--- config.mk ---
export PLATFORM = asap7
export DESIGN_NAME = cache_mem_arbiter
export DESIGN_NICKNAME = d
export VERILOG_FILES = /design/src/rtl/cache_arb_pkg.sv /design/src/rtl/arb_rr2.sv /design/src/rtl/cache_mem_arbiter.sv
export SDC_FILE = /design/constraint.sdc
export NUM_CORES = 1
export LEC_CHECK = 0
export BUFFER_PORTS_ARGS = -buffer_cell BUFx2_ASAP7_75t_R
export CORE_AREA = 1 1 46.9 47.1
export CORNER = BC
export DETAILED_ROUTE_END_ITERATION = 10
export DIE_AREA = 0 0 47.9 48.1
export PLACE_DENSITY = 0.33
export SYNTH_ARGS = -nofsm -noshare
export SYNTH_HDL_FRONTEND = slang
export SYNTH_SLANG_ARGS = --single-unit
--- constraint.sdc ---
# times in ps, capacitances in fF
create_clock -name clk -period 134 [get_ports clk]
set_clock_uncertainty 10 [all_clocks]
set_input_delay 0 -clock clk [delete_from_list [all_inputs] [get_ports clk]]
set_output_delay 0 -clock clk [all_outputs]
set_load 3 [all_outputs]
--- src/rtl/cache_arb_pkg.sv ---
// Shared types and default widths for the cache/memory line-port arbiters.
package cache_arb_pkg;

    localparam int unsigned DEFAULT_ADDR_WIDTH = 32;
    localparam int unsigned DEFAULT_LINE_WIDTH = 256;

    typedef enum logic [1:0] {
        IDLE    = 2'd0,
        SERVE_I = 2'd1,
        SERVE_D = 2'd2
    } arb_state_t;

    typedef enum logic {
        GRANT_I = 1'b0,
        GRANT_D = 1'b1
    } grant_t;

endpackage

--- src/rtl/arb_rr2.sv ---
// Two-input round-robin picker: on a tie, grants the side that did not win last time.
module arb_rr2
    import cache_arb_pkg::*;
(
    input  logic [1:0] req,
    input  grant_t     last_grant,
    output logic [1:0] gnt,
    output logic       any
);

    always_comb begin
        gnt = 2'b00;
        case (req)
            2'b01:   gnt = 2'b01;
            2'b10:   gnt = 2'b10;
            2'b11:   gnt = (last_grant == GRANT_D) ? 2'b01 : 2'b10;
            default: gnt = 2'b00;
        endcase
    end

    assign any = |req;

endmodule

--- src/rtl/cache_mem_arbiter.sv ---
// Arbitrates the single physical-memory line port between the icache and dcache.
// A grant is held for a whole line transaction and released on mem_resp.
module cache_mem_arbiter
    import cache_arb_pkg::*;
#(
    parameter int unsigned ADDR_WIDTH = DEFAULT_ADDR_WIDTH,
    parameter int unsigned LINE_WIDTH = DEFAULT_LINE_WIDTH
) (
    input  logic                  clk,
    input  logic                  rst,

    input  logic                  i_pmem_read,
    input  logic [ADDR_WIDTH-1:0] i_pmem_address,
    output logic [LINE_WIDTH-1:0] i_pmem_rdata,
    output logic                  i_pmem_resp,

    input  logic                  d_pmem_read,
    input  logic                  d_pmem_write,
    input  logic [ADDR_WIDTH-1:0] d_pmem_address,
    input  logic [LINE_WIDTH-1:0] d_pmem_wdata,
    output logic [LINE_WIDTH-1:0] d_pmem_rdata,
    output logic                  d_pmem_resp,

    output logic                  mem_read,
    output logic                  mem_write,
    output logic [ADDR_WIDTH-1:0] mem_address,
    output logic [LINE_WIDTH-1:0] mem_wdata,
    input  logic [LINE_WIDTH-1:0] mem_rdata,
    input  logic                  mem_resp
);

    arb_state_t state, state_next;
    grant_t     last_grant, last_grant_next;
    logic [1:0] req;
    logic [1:0] gnt;
    logic       any;

    assign req = {d_pmem_read | d_pmem_write, i_pmem_read};

    arb_rr2 u_rr2 (
        .req        (req),
        .last_grant (last_grant),
        .gnt        (gnt),
        .any        (any)
    );

    // last_grant resets to D so the icache wins the first tie.
    always_ff @(posedge clk or posedge rst) begin
        if (rst) begin
            state      <= IDLE;
            last_grant <= GRANT_D;
        end else begin
            state      <= state_next;
            last_grant <= last_grant_next;
        end
    end

    always_comb begin
        state_next      = state;
        last_grant_next = last_grant;
        mem_read        = 1'b0;
        mem_write       = 1'b0;
        mem_address     = '0;
        i_pmem_resp     = 1'b0;
        d_pmem_resp     = 1'b0;
        case (state)
            IDLE: begin
                if (any) begin
                    state_next = gnt[0] ? SERVE_I : SERVE_D;
                end
            end
            SERVE_I: begin
                mem_read    = i_pmem_read;
                mem_address = i_pmem_address;
                i_pmem_resp = mem_resp;
                if (mem_resp) begin
                    state_next      = IDLE;
                    last_grant_next = GRANT_I;
                end
            end
            SERVE_D: begin
                mem_read    = d_pmem_read;
                mem_write   = d_pmem_write;
                mem_address = d_pmem_address;
                d_pmem_resp = mem_resp;
                if (mem_resp) begin
                    state_next      = IDLE;
                    last_grant_next = GRANT_D;
                end
            end
            default: state_next = IDLE;
        endcase
    end

    assign mem_wdata    = d_pmem_wdata;
    assign i_pmem_rdata = mem_rdata;
    assign d_pmem_rdata = mem_rdata;

    // The dcache never issues a fill and a write-back at once.
    assert property (@(posedge clk) disable iff (rst) !(d_pmem_read && d_pmem_write));

endmodule

==> After elaboration in Yosys (flattened, before gate mapping) <==
Index checks and enable logic that the tools add are counted.
{ "word_totals": {"reg_bits": 3, "in_bits": 582, "output_inout_bits": 804, "wordCells": 32} }
{ "op_classes": {"n_eq_ne": 9, "muxes": 14, "bitwise_logic": 1, "reduce_logical": 6} }
{ "op_table": {"columns": ["cell", "count"], "rows": [
  ["32-bit case mux with 2 select lines", 1],
  ["2-bit == test (second input constant)", 3],
  ["1-bit 2-to-1 mux", 6],
  ["2-bit 2-to-1 mux", 3],
  ["2-bit != test (second input constant)", 3],
  ["2-bit by 1-bit == test with 1-bit output (second input constant)", 2],
  ["1-bit case mux with 2 select lines", 2],
  ["2-bit case mux with 2 select lines", 1],
  ["2-bit OR reduction", 2],
  ["1-bit case mux with 3 select lines", 1],
  ["3-bit AND reduction", 1],
  ["2-bit logical NOT", 1],
  ["2-bit by 1-bit != test with 1-bit output (second input constant)", 1],
  ["2-bit AND reduction", 1],
  ["2-bit nonzero test", 1],
  ["1-bit bitwise OR", 1]
]} }

==> Depth between registers and ports, before layout <==
{ "depth": {"ltp_word": 6, "ltp_mapped": 4, "ltp_nobuf": 3} }

==> Modules after synthesis <==
A second synthesis with hierarchy kept.
{ "hier_totals": {"hier_cells": 838, "hier_area_um2": 65.362} }
{ "by_module_without_submodules": {"columns": ["module", "n_inst", "cells_each", "area_each_um2", "seq_area_each_um2"], "rows": [
  ["cache_mem_arbiter", 1, 834, 64.968, 1.137],
  ["arb_rr2", 1, 4, 0.394, 0.000]
]} }

==> Worst setup path after synthesis <==
No wires, ideal clock.
{ "synth_path": {"kind": "reg2out", "start": "register state[0]", "end": "output mem_address[10]", "t_arrival_ps": 119.6, "t_required_ps": 124.0, "setup_slack_ps": 4.4, "stages_incl_launch_ff": 5, "path_buffers": 1, "path_cell_list": "DFFASRHQNx1 INVx3 AND2x4 BUFx6f AO22x2"} }
{ "synth_between": {"elab_chain_len": 2, "elab_cells_between_ends": 3, "classes_between": "eq/ne (2); mux (1)"} }
{ "synth_lines": {"columns": ["element", "line_no", "text"], "rows": [
  ["start, declared", "cache_mem_arbiter.sv:32", "arb_state_t state, state_next;"],
  ["start signal, assigned", "cache_mem_arbiter.sv:53", "state <= state_next;"],
  ["2-bit == test / 2-bit by 1-bit == test with 1-bit output (equally long branches)", "cache_mem_arbiter.sv:66", "case (state)"],
  ["32-bit case mux with 2 select lines (*)", "cache_mem_arbiter.sv:66", null],
  ["end, declared", "cache_mem_arbiter.sv:26", "output logic [ADDR_WIDTH-1:0] mem_address,"]
]} }
Every way passes the cells marked *; elsewhere a longest branch is shown, timed or not.

==> Worst setup path in the final report <==
{ "layout_path": {"start": "register state[1]", "end": "output i_pmem_resp"} }
{ "layout_between": {"elab_chain_len": 2} }
{ "layout_lines": {"columns": ["element", "line_no", "text"], "rows": [
  ["2-bit by 1-bit == test with 1-bit output", "cache_mem_arbiter.sv:66", null],
  ["1-bit 2-to-1 mux", "cache_mem_arbiter.sv:66", null],
  ["end, declared", "cache_mem_arbiter.sv:15", "output logic i_pmem_resp,"]
]} }
No other way between the ends.

==> results.py <==
metrics = {
    "synth": {
        "avgSynthCellArea_um2": 0.0776,
        "synthCells": 830,
        "synth_top_area_cell": "BUFx2",
        "yosys_register_bits": 3,
        "synth.top_cell.area_share_pct": 86.9,
        "synth_cell_types": 18,
        "yosys_warnings": 1,
        "ys_top_cells_by_area": "BUFx2, AO22x2, DFFASRHQNx1",
        "yosysSeqAreaShare_pct": 1.77,
        "post_synth_instance_area_um2": 64.4,
    },
    "floorplan": {
        "io_pins": 1386,
        "initial_utilization_pct": 3.06,
        "core_mm2": 0.00210,
        "rows": 170,
        "die_height_um": 48.1,
        "fp.dieArea_mm2": 0.00230,
        "die_w_um": 47.9,
    },
    "route": {
        "m4_length_um": 6680,
        "via_per_inst": 6.39,
        "dr_wl_m3_um": 3880,
        "route.detailed.wl_per_inst_um": 21.0,
        "route.detailed.drc": 0,
        "drt-pass1-iter-count": 4,
        "num_vias": 5602,
        "wirelength_m2_um": 2260,
        "drt_wl_total_um": 18400,
        "ant_nets": 0,
        "first_iter_violations": 139,
    },
    "worst_setup_path": {
        "rr_startpoint": "state[0]",
        "cp-start-kind": "flop",
        "crit_path_max_fanout": 3,
        "cp_data_required_time_ps": 124,
        "reg2reg_depth": 4,
        "arrival_ps": 168,
        "end_kind": "primary output",
        "r2r_end": "state[0]",
        "path_class": "flop to primary output",
        "r2r_slack_ps": -8,
    },
    "placement": {
        "dpl.hpwl_um": 17800,
        "place_area_um2": 28.6,
        "place_ws_ps": -30.9,
        "io_buffers": 105,
        "gp_congestion": 0.604,
    },
    "hold_path": {
        "hp-class": "input pin to primary output",
        "whs_endpoint": "d_pmem_rdata[57]",
        "hold_path_depth": 0,
        "hold_path.startpoint": "mem_rdata[57]",
    },
    "grt": {
        "global_route.usage.total_pct": 9.14,
        "first_global_vias": 3551,
        "grt_overflow": 0,
        "m4_usage_pct": 20.7,
        "use_m3_pct": 5.14,
        "gr-usage-m2_pct": 4.15,
        "grt_busiest_layer": "M4",
        "grt_pass1_wl_um": 19200,
        "grt_start_max_net_pins": 13,
    },
    "clock_tree": {
        "clkTransAtPathRegs_ps": 5,
        "cts_tree": "built",
        "cts.sinks": 3,
        "cts-buffers-inserted": 3,
        "max-clock-path-buffers": 2,
        "ctsHtreeMaxLevel": 1,
        "clkLatencyLatePin_ps": 31,
        "cts_root_buffer": "BUFx16f",
    },
    "pwr": {
        "p_leak_nw": 26.4,
        "peakVddDrop_uv": 7370,
        "powerDensity_mw_per_mm2": 40300,
    },
    "timing": {
        "rsz0062_at_grt": "true",
        "fmax_ghz": 5.61,
        "slew_headroom_pct": 85.5,
        "finalCriticalPeriod_ps": 178,
        "finalCritPeriodShare_pct": 133,
        "finalSetupTns_ps": -1487,
        "worst_pin_slew_ps": 46.4,
        "holdWs_ps": -8.09,
        "final.setup.worst_slack_ps": -44.4,
        "setup_violations": 39,
        "maxSlewViolCount": 0,
        "hold_viol": 420,
    },
    "finish": {
        "utilization_pct": 2.49,
        "synthToLayoutAreaGrowth_pct": -18.6,
        "stdcell_area_um2": 52.4,
        "fin_nets": 1033,
        "final_common_cell": "BUFx2",
        "layout_common_cells": "BUFx2, BUFx6f, AO22x2, BUFx3",
        "antenna_cells": 0,
        "drive_above_1_share_pct": 96.2,
    },
    "run": {
        "cap_violations": 0,
    },
    "run_status": {
        "violations": "hold timing, setup timing",
        "outcome": "finished with violations",
    },
}
-- critical path, stage by stage (launching register included) --
cell         delay [ps]
DFFASRHQNx1          48
INVx2                 9
BUFx3                14
BUFx6f               12
OR3x1                23
INVx2                12
BUFx6f               15
-- synthesized netlist by cell type, drive strengths merged --
| cell | instances |
|---|---|
| TIEHI | 1 |
| DFFASRHQN | 3 |
| NAND2 | 3 |
| OR3 | 1 |
| AND3 | 2 |
| AO21 | 1 |
| AND2 | 2 |
| AO32 | 1 |
| OR2 | 1 |
| OA21 | 1 |
| INV | 6 |
| AO22 | 33 |
| BUF | 774 |
| AND4 | 1 |
-- how the worst max path moves through the flow --
| stage | from | endpoint | slack [ps] |
|---|---|---|---|
| after CTS | state[1] | mem_read | -55 |
| after global placement | state[1] | mem_read | -31 |
| after floorplan | state[0] | mem_address[10] | 4 |
| after global routing | state[1] | mem_read | -52 |
| final | state[1] | i_pmem_resp | -44 |
| after detailed placement | state[1] | mem_read | -31 |
-- cells by family (layout without fill, tap and decap cells) --
group	Yosys count	after routing	share of synthesized area, %
compound gates	36	36	7.88
buf+inv	780	398	88.7
flops	3	3	1.77
other cells	1	3	0.0679
simple gates	10	10	1.56
-- sequential cells by signal, indices dropped and copies added, names as in the netlist --
register    cells
last_grant      1
state           2
-- where the power goes --
part / internal [W] / switching, W
Sequential: 0.0000573 / 0.0000176
Combinational: 0.000836 / 0.000954
Clock: 0.000211 / 0.0000369
Total: 0.00111 / 0.00101
-- what timing repair did --
action                                  in CTS  in global routing
hold endpoints to repair                   763                590
endpoints found under the setup margin      38                 38
pin swaps                                    3                  9
gates resized for setup                     78                  2
hold buffers                               122                147
setup buffers                                1                  3
gates cloned                                 2                  0
-- through the flow --
step | total power (W) | cells
after detailed placement | 0.00106 | 598
after CTS | 0.00186 | 727
after global placement | 0.00106 | 598
after floorplan | 0.00156 | 832
final | 0.00211 | 876
after global routing | 0.00220 | 876
-- per-layer routing --
layer	vias up	share of wire [%]
M4	1157	36
M3	1342	21
M5	130	29
M2	1920	12
M1	1021	-
M7	-	0.18
M6	32	1.4
-- area by class of cell --
type / count / area [µm²]
clock buffer: 4 / 1.04
fill: 7273 / 2050
inverter: 6 / 0.321
multi-input combinational: 46 / 6.37
sequential: 3 / 1.14
tap: 426 / 12.4
tie: 3 / 0.131
timing repair buffer: 388 / 31.0
(Power assumes the default switching activity.)
